## src/rtl/audio_dac_tx_if.sv

```systemverilog
`default_nettype none
// ============================================================================
// Module      : audio_dac_tx_if
// Description : Sample handshake and serial codec pins for audio_dac_tx.
// Revision    : 1.0 - initial release
// ============================================================================
interface audio_dac_tx_if;
    logic [15:0] left_data;
    logic [15:0] right_data;
    logic        data_valid;
    logic        data_ready;
    logic        bclk;
    logic        lrclk;
    logic        dacdat;
    logic        underrun;

    // Sample source side.
    modport master (
        output left_data,
        output right_data,
        output data_valid,
        input  data_ready,
        input  bclk,
        input  lrclk,
        input  dacdat,
        input  underrun
    );

    // Transmitter side.
    modport slave (
        input  left_data,
        input  right_data,
        input  data_valid,
        output data_ready,
        output bclk,
        output lrclk,
        output dacdat,
        output underrun
    );
endinterface
`default_nettype wire

```

## src/rtl/audio_dac_tx.sv

```systemverilog
`default_nettype none
// ============================================================================
// Module      : audio_dac_tx
// Description : I2S stereo DAC transmitter, 16-bit samples in 32-bit frames,
//               single-entry holding buffer with underrun repeat.
// Revision    : 1.0 - initial release
// ============================================================================
module audio_dac_tx #(
    parameter int BCLK_DIV = 4
) (
    input  wire logic    clk,
    input  wire logic    reset,
    audio_dac_tx_if.slave dac_if
);

    localparam logic [7:0] c_DIV_LAST  = 8'(BCLK_DIV - 1);
    localparam logic [4:0] c_SLOT_LAST = 5'd31;

    logic [7:0]  r_div_cnt;
    logic        r_bclk;
    logic [4:0]  r_slot;
    logic        r_lrclk;
    logic        r_dacdat;
    logic [31:0] r_shift;
    logic [31:0] r_last;
    logic [31:0] r_buf;
    logic        r_data_ready;
    logic        r_underrun;

    logic        w_wrap;
    logic        w_fall;
    logic        w_load;
    logic        w_accept;
    logic [4:0]  w_next_slot;
    logic [31:0] w_load_word;

    assign w_wrap      = (r_div_cnt == c_DIV_LAST);
    assign w_fall      = w_wrap && r_bclk;
    assign w_load      = w_fall && (r_slot == c_SLOT_LAST);
    assign w_accept    = dac_if.data_valid && r_data_ready;
    assign w_next_slot = r_slot + 5'd1;
    // A full buffer feeds the new frame; an empty one repeats the last frame.
    assign w_load_word = r_data_ready ? r_last : r_buf;

    always_ff @(posedge clk) begin
        if (reset) begin
            r_div_cnt <= 8'd0;
            r_bclk    <= 1'b0;
        end else if (w_wrap) begin
            r_div_cnt <= 8'd0;
            r_bclk    <= ~r_bclk;
        end else begin
            r_div_cnt <= r_div_cnt + 8'd1;
        end
    end

    // Sending r_shift[31] before shifting gives the one-bit I2S delay: the
    // previous frame's final bit lands in slot 0 as the new word is loaded.
    always_ff @(posedge clk) begin
        if (reset) begin
            r_slot   <= c_SLOT_LAST;
            r_lrclk  <= 1'b0;
            r_dacdat <= 1'b0;
            r_shift  <= 32'd0;
            r_last   <= 32'd0;
        end else if (w_fall) begin
            r_slot   <= w_next_slot;
            r_lrclk  <= w_next_slot[4];
            r_dacdat <= r_shift[31];
            if (w_load) begin
                r_shift <= w_load_word;
                r_last  <= w_load_word;
            end else begin
                r_shift <= {r_shift[30:0], 1'b0};
            end
        end
    end

    always_ff @(posedge clk) begin
        if (reset) begin
            r_buf        <= 32'd0;
            r_data_ready <= 1'b1;
            r_underrun   <= 1'b0;
        end else begin
            r_underrun <= w_load && r_data_ready;
            if (w_accept) begin
                r_buf        <= {dac_if.left_data, dac_if.right_data};
                r_data_ready <= 1'b0;
            end else if (w_load) begin
                r_data_ready <= 1'b1;
            end
        end
    end

    assign dac_if.data_ready = r_data_ready;
    assign dac_if.bclk       = r_bclk;
    assign dac_if.lrclk      = r_lrclk;
    assign dac_if.dacdat     = r_dacdat;
    assign dac_if.underrun   = r_underrun;

endmodule
`default_nettype wire

```

## src/flat_wrapper.sv

```systemverilog
// flat-port wrapper written by rule: the top's interface ports become plain ports
module audio_dac_tx_flat 
#(
    parameter int BCLK_DIV = 4
)
  (clk, reset, dac_if_left_data, dac_if_right_data, dac_if_data_valid, dac_if_data_ready, dac_if_bclk, dac_if_lrclk, dac_if_dacdat, dac_if_underrun);
  audio_dac_tx_if dac_if_i ();
  input  wire logic clk;
  input  wire logic reset;
  input wire logic [$bits(dac_if_i.left_data)-1:0] dac_if_left_data;
  input wire logic [$bits(dac_if_i.right_data)-1:0] dac_if_right_data;
  input wire logic [$bits(dac_if_i.data_valid)-1:0] dac_if_data_valid;
  output wire logic [$bits(dac_if_i.data_ready)-1:0] dac_if_data_ready;
  output wire logic [$bits(dac_if_i.bclk)-1:0] dac_if_bclk;
  output wire logic [$bits(dac_if_i.lrclk)-1:0] dac_if_lrclk;
  output wire logic [$bits(dac_if_i.dacdat)-1:0] dac_if_dacdat;
  output wire logic [$bits(dac_if_i.underrun)-1:0] dac_if_underrun;
  assign dac_if_i.left_data = dac_if_left_data;
  assign dac_if_i.right_data = dac_if_right_data;
  assign dac_if_i.data_valid = dac_if_data_valid;
  assign dac_if_data_ready = dac_if_i.data_ready;
  assign dac_if_bclk = dac_if_i.bclk;
  assign dac_if_lrclk = dac_if_i.lrclk;
  assign dac_if_dacdat = dac_if_i.dacdat;
  assign dac_if_underrun = dac_if_i.underrun;
  audio_dac_tx #(.BCLK_DIV(BCLK_DIV)) u_core (.clk(clk), .reset(reset), .dac_if(dac_if_i));
endmodule
```

## config.mk

```make
export PLATFORM = ihp-sg13g2
export DESIGN_NAME = audio_dac_tx_flat
export DESIGN_NICKNAME = d
export VERILOG_FILES = /design/src/rtl/audio_dac_tx_if.sv /design/src/rtl/audio_dac_tx.sv /design/src/flat_wrapper.sv
export SDC_FILE = /design/constraint.sdc
export NUM_CORES = 1
export LEC_CHECK = 0
export BUFFER_PORTS_ARGS = -buffer_cell sg13g2_buf_2
export CORE_MARGIN = 30
export CORE_UTILIZATION = 50
export DETAILED_ROUTE_END_ITERATION = 8
export PLACE_DENSITY = 0.7
export SLEW_MARGIN = 20
export SYNTH_ARGS = -nofsm -noshare
export SYNTH_HDL_FRONTEND = slang
export SYNTH_SLANG_ARGS = --single-unit
```

## constraint.sdc

```tcl
create_clock -name clk -period 1.6 [get_ports clk]
set_input_delay 0.08 -clock clk [delete_from_list [all_inputs] [get_ports clk]]
set_output_delay 0.08 -clock clk [all_outputs]
set_load 0.02 [all_outputs]
```

==> results.py, run 1 <==
metrics = {
    "placed_design": {
        "gp_congestion": 0.499,
        "dpl_cell_area_um2": 11700,
        "portBuffers": 39,
        "pre_cts_ws_ns": 0.0979,
        "dpl.hpwl_mm": 13.5,
    },
    "global_route": {
        "antenna_found_initial": 0,
        "grt_use_total_pct": 6.20,
        "grt_pass1_wl_mm": 30.6,
        "grt_max_degree": 17,
        "grt_pass1_vias": 4912,
        "grt.overflow.total": 0,
    },
    "drt": {
        "dr_wl_metal3_mm": 7.76,
        "drt-total-wl_mm": 18.8,
        "post_drt_via_cell_ratio": 5.36,
        "drc_errors": 0,
        "drt_first_pass_iters": 4,
        "dr_wl_metal4_um": 330,
        "wl_per_cell_um": 22.4,
        "route.layer.metal2.wl_mm": 10.7,
        "vias": 4487,
        "ant_nets": 0,
        "drt_iter0_drc": 184,
    },
    "setup_path": {
        "end_kind": "flop",
        "reg2reg_depth": 8,
        "crit_arrival_ns": 1.76,
        "worst-path-max-fanout": 8,
        "cp.required_ns": 1.84,
        "worst_setup_path_start_kind": "flop",
        "path_class": "reg2reg",
    },
    "sta": {
        "skew_ns": 0.00516,
        "timing.fmax_mhz": 659,
        "finalCritPeriodShare_pct": 94.8,
        "slew_headroom_pct": 89.6,
        "setup_violations": 0,
        "drv_fanout": 1,
        "slew_viol_final": 0,
        "period_minus_slack_ns": 1.52,
        "tightest_slew_ns": 0.260,
        "worst_slack_ns": 0.0834,
        "finalHoldViolCount": 0,
    },
    "worst_hold_path": {
        "hold_path.class": "in2reg",
        "min_delay_path_depth": 4,
    },
    "floorplanning": {
        "die_w_um": 204,
        "dieArea_um2": 41600,
        "tap_cells": 0,
        "ios": 40,
        "core_um2": 20600,
        "placementRows": 38,
        "die_height_um": 204,
        "start_util_pct": 50.2,
    },
    "final_layout": {
        "fin_nets": 860,
        "stdcell_area_um2": 13800,
        "antennaDiodeCount": 0,
        "area_delta_synth_final_pct": 33.7,
        "nFillCells": 962,
        "drive_above_1_share_pct": 12.4,
    },
    "run_status": {
        "violations": "max-fanout violations",
        "status": "complete, but fails checks",
    },
    "run": {
        "cap_violations": 0,
    },
    "synth": {
        "ys_seq_area_share_pct": 53.9,
        "synth_cells": 551,
        "ys_ff_latch": 114,
        "postSynthAreaPerCell_um2": 18.8,
        "synth_area_um2": 10400,
        "synth_warnings": 1,
        "synth.distinct_cells": 27,
    },
    "cts": {
        "cts_tree": "done",
        "cts_made_buffers": 49,
        "clkSinkCount": 114,
        "clk_latency_ns": 0.37,
        "post_cts_resized": 0,
        "root_buffer": "buf_8",
        "cts_buffer_depth": 3,
        "clkTransAtPathRegs_ns": 0.02,
        "htree_levels": 5,
    },
    "pwr": {
        "power_density_nw_per_um2": 608,
        "leakage_nw": 524,
        "max-vdd-ir-drop_mv": 17.9,
    },
}
## per-layer routing
metal / global-route usage [%] / share of wire [%]
Metal2: 15.9 / 57
Metal4: 0.0105 / 1.8
Metal5: 0 / 0
Metal3: 9.60 / 41
## flip-flops by register name, summed over array words and instances (netlist names)
name                      count
u_core.r_last                32
u_core.r_div_cnt              8
u_core.dac_if.underrun        1
u_core.r_buf                 32
u_core.r_shift               32
u_core.dac_if.bclk            1
u_core.dac_if.data_ready      1
u_core.r_slot                 5
u_core.dac_if.dacdat          1
u_core.dac_if.lrclk           1
## layout by cell type, fill, tap and decap left out, types with 5 or more instances in the layout
| master | count |
|---|---|
| tiehi | 114 |
| and3_1 | 31 |
| nand2_1 | 75 |
| buf_1 | 76 |
| a21o_1 | 32 |
| buf_16 | 16 |
| buf_2 | 48 |
| inv_1 | 17 |
| xor2_1 | 5 |
| buf_8 | 35 |
| mux2_1 | 64 |
| xnor2_1 | 6 |
| dlygate4sd3_1 | 34 |
| nor2_1 | 12 |
| and2_1 | 5 |
| a21oi_1 | 67 |
| nor3_1 | 63 |
| dfrbpq_1 | 114 |
## logic make-up (layout without fill, tap and decap cells)
logic type	count (synthesis)	in the layout	synth area share, %
AND/OR/NAND/NOR	203	203	17.8
AO/OA/AOI/OAI	103	103	10.1
XOR/XNOR	11	11	1.54
multiplexers	64	64	11.2
other	1	114	0.0701
buffers and inverters	55	228	5.26
flip-flops	114	114	53.9
## cell type report
class / count / area (um^2) / area share, %
Clock buffer: 49 / 1500 / 10.9
Clock inverter: 14 / 76.2 / 0.550
Inverter: 3 / 16.3 / 0.118
Multi-Input combinational cell: 381 / 4220 / 30.5
Sequential cell: 114 / 5580 / 40.3
Tie cell: 114 / 827 / 5.98
Timing Repair Buffer: 162 / 1620 / 11.7
## synth_stat cells
library cell	number	area (um^2)
dfrbpq_1	114	5580
nand2_1	75	544
a21oi_1	67	608
mux2_1	64	1160
nor3_1	63	572
a21o_1	32	406
and3_1	31	394
buf_1	30	218
nor2_1	12	87.1
buf_2	10	90.7
buf_4	7	102
xnor2_1	6	87.1
and2_1	5	45.4
buf_8	5	118
xor2_1	5	72.6
and4_1	4	58.1
o21ai_1	4	36.3
inv_1	3	16.3
nand3_1	3	27.2
nand4_1	3	32.7
nor2b_1	2	18.1
nor2_2	1	10.9
nor3_2	1	16.3
nor4_1	1	10.9
nor4_2	1	21.8
or2_1	1	9.07
tiehi	1	7.26
## worst paths after layout
path                   startpoint                  end  slack, ns
max           u_core.r_div_cnt[4]    u_core.r_shift[5]       0.08
min reg2reg   u_core.r_div_cnt[0]  u_core.r_div_cnt[0]       0.29
max reg2reg   u_core.r_div_cnt[4]    u_core.r_shift[5]       0.08
min          dac_if_left_data[14]     u_core.r_buf[30]       0.26
## power by group
part           total [mW]  switching (mW)  internal [mW]
combinational       0.357           0.181          0.176
clock                4.12            1.14           2.98
sequential           3.94          0.0224           3.92
## repair_timing
action / 4_1_cts / 5_1_grt
hold endpoints to repair: 34 / 0
setup buffers: 0 / 1
hold buffers: 34 / 0
endpoints found under the setup margin: 0 / 14
## metrics by stage
step / cells / hold WS [ns] / util (%) / total power [mW] / TNS, ns
2_1_floorplan: 664 / 0.186 / - / 4.17 / 0
3_3_place_gp: 737 / 0.252 / 56.7 / 4.26 / 0
3_5_place_dp: 739 / 0.256 / 56.8 / 4.27 / 0
4_1_cts: 836 / 0.241 / 67.1 / 8.45 / 0
5_1_grt: 837 / 0.232 / 67.2 / 8.66 / -0.0569
6_report: 837 / 0.261 / 67.2 / 8.42 / 0
## critical path, stage by stage, from the launching register on
cell and delay (ns):
dfrbpq_1 0.22, nor4_2 0.22, nand4_1 0.20, buf_2 0.16
buf_2 0.09, buf_1 0.14, buf_1 0.15, and3_1 0.11
a21o_1 0.11
Note: power is estimated with default switching activity, not from simulation.
==> inputs of run 2 (changes only) <==
Settings changed: CORE_MARGIN 30 to default, MAX_ROUTING_LAYER from default to Metal4.
==> results.py, run 2 (synthesis results as in run 1) <==
metrics = {
    "run_status": {
        "status": "complete, but fails checks",
        "violations": "max-fanout violations",
    },
    "sta": {
        "whs_ns": 0.0251,
        "fin_setup_tns_ns": 0,
        "setup_violations": 0,
        "timing.fmax_mhz": 685,
        "skew_ns": 0.00393,
        "period_minus_slack_ns": 1.46,
        "slew_viol_final": 0,
        "rsz0062_at_grt": "no",
        "drv_fanout": 1,
        "tightest_slew_ns": 0.290,
        "finalHoldViolCount": 0,
        "worst_slack_ns": 0.140,
        "slew_headroom_pct": 88.4,
        "finalCritPeriodShare_pct": 91.2,
    },
    "final_layout": {
        "final_core_util_pct": 68.5,
        "area_delta_synth_final_pct": 32.8,
        "drive_above_1_share_pct": 12.5,
        "antennaDiodeCount": 0,
        "top_regs": "u_core.r_buf x32, u_core.r_last x32, u_core.r_shift x32",
        "nFillCells": 907,
        "final_cell_mix": "114 x dfrbpq_1, 114 x tiehi, 75 x nand2_1, 68 x buf_1, 67 x a21oi_1",
        "stdcell_area_um2": 13700,
        "final_cell_count_no_fill": 827,
        "fin_nets": 850,
    },
    "setup_path": {
        "worst_setup_path_start_kind": "flop",
        "cp.required_ns": 1.84,
        "worstReg2RegStart": "u_core.r_div_cnt[4]",
        "slowest_stage": "dfrbpq_1",
        "worstPathCellList": "nor4_2 > nand4_1 > buf_1 > nor2_2 > buf_2 > buf_1 > a21o_1",
        "end_kind": "flop",
        "worstReg2RegEnd": "u_core.r_shift[27]",
        "worst-path-max-fanout": 8,
        "crit_arrival_ns": 1.70,
        "critPathMaxStageDelay_ns": 0.21,
        "path_class": "reg2reg",
        "reg2reg_depth": 7,
        "crit_top_cell": "buf_1",
        "reg2reg_slack_ns": 0.14,
    },
    "global_route": {
        "antenna_found_initial": 0,
        "grt_pass1_vias": 4878,
        "global_route.usage.metal2_pct": 21.3,
        "use_metal3_pct": 12.1,
        "grt.overflow.total": 0,
        "grt_max_degree": 17,
        "grt_pass1_wl_mm": 30.2,
        "grt_use_total_pct": 11.2,
        "grt_use_metal4_pct": 0.0141,
        "grt.busiest_layer": "Metal2",
    },
    "drt": {
        "drc_errors": 0,
        "wl_per_cell_um": 22.2,
        "post_drt_via_cell_ratio": 5.50,
        "drt_iter0_drc": 208,
        "vias": 4551,
        "drt-total-wl_mm": 18.4,
        "drt_first_pass_iters": 4,
        "ant_nets": 0,
    },
    "cts": {
        "clk_latency_ns": 0.36,
        "cts_buffer_depth": 3,
        "post_cts_resized": 0,
        "root_buffer": "buf_8",
        "clkTransAtPathRegs_ns": 0.02,
        "htree_levels": 5,
        "ctsHoldBuffers": 33,
        "post-cts-setup-buffers": 0,
        "cts_made_buffers": 49,
        "cts_tree": "done",
        "clkSinkCount": 114,
    },
    "placed_design": {
        "dpl_cell_area_um2": 11600,
        "dpl.hpwl_mm": 13.2,
        "pre_cts_ws_ns": 0.174,
        "gp_congestion": 0.603,
        "portBuffers": 39,
        "post-place-cells": 731,
    },
    "floorplanning": {
        "ios": 40,
        "die_w_um": 179,
        "tap_cells": 0,
        "die_height_um": 179,
        "dieArea_um2": 32000,
        "start_util_pct": 51.6,
        "core_um2": 20100,
        "placementRows": 37,
    },
    "worst_hold_path": {
        "worstHoldStart": "reset",
        "hold_path.class": "in2reg",
        "min_delay_path_depth": 3,
        "whs_endpoint": "u_core.r_buf[22]",
    },
    "pwr": {
        "leakage_nw": 500,
        "power_density_nw_per_um2": 614,
        "max-vdd-ir-drop_mv": 6.37,
        "total_power_mw": 8.44,
    },
    "run": {
        "cap_violations": 0,
    },
}
## run 2: cell types whose count changed in the layout (fill, tap and decap cells not counted), sizes merged
cell / previous run / this run
buf: 177 / 168
dlygate4sd3: 34 / 33
## run 2: power breakdown
group / switching, mW / internal (mW) / total [mW]
Sequential: 0.0242 / 3.92 / 3.94
Clock: 1.16 / 2.98 / 4.14
Combinational: 0.181 / 0.170 / 0.351
## run 2: worst max-delay path by stage
stage               slack (ns)  depth (start not counted)                 from                 end
floorplan                 0.45                          7     u_core.r_slot[0]  u_core.r_shift[10]
global placement          0.26                          7  u_core.r_div_cnt[4]  u_core.r_shift[29]
detailed placement        0.17                          7  u_core.r_div_cnt[4]  u_core.r_shift[27]
CTS                       0.16                          7  u_core.r_div_cnt[4]  u_core.r_shift[27]
global route              0.01                          7  u_core.r_div_cnt[4]  u_core.r_shift[27]
finish                    0.14                          7  u_core.r_div_cnt[4]  u_core.r_shift[27]
## run 2: final cells by class
type,count,area (um^2),share of cell area (%)
clock buffers,49,1500,10.9
clock inverters,14,76.2,0.554
inverters,3,16.3,0.119
multi-input cells,381,4220,30.7
flip-flops and latches,114,5580,40.6
tie cells,114,827,6.02
repair buffers,152,1520,11.1
## run 2: worst max-delay path: cells and delay by family (launching register included)
family	cells	cell delay, ns
compound gates	1	0.11
simple gates	3	0.54
buf+inv	3	0.48
flops	1	0.21
## run 2: per-layer routing
| metal | vias up | share of wire [%] | wire, um |
|---|---|---|---|
| Metal2 | 2037 | 58 | 10600 |
| Metal3 | 69 | 41 | 7560 |
| Metal1 | 2445 | - | - |
| Metal4 | 0 | 1.2 | 217 |
| Metal5 | - | 0 | 0 |
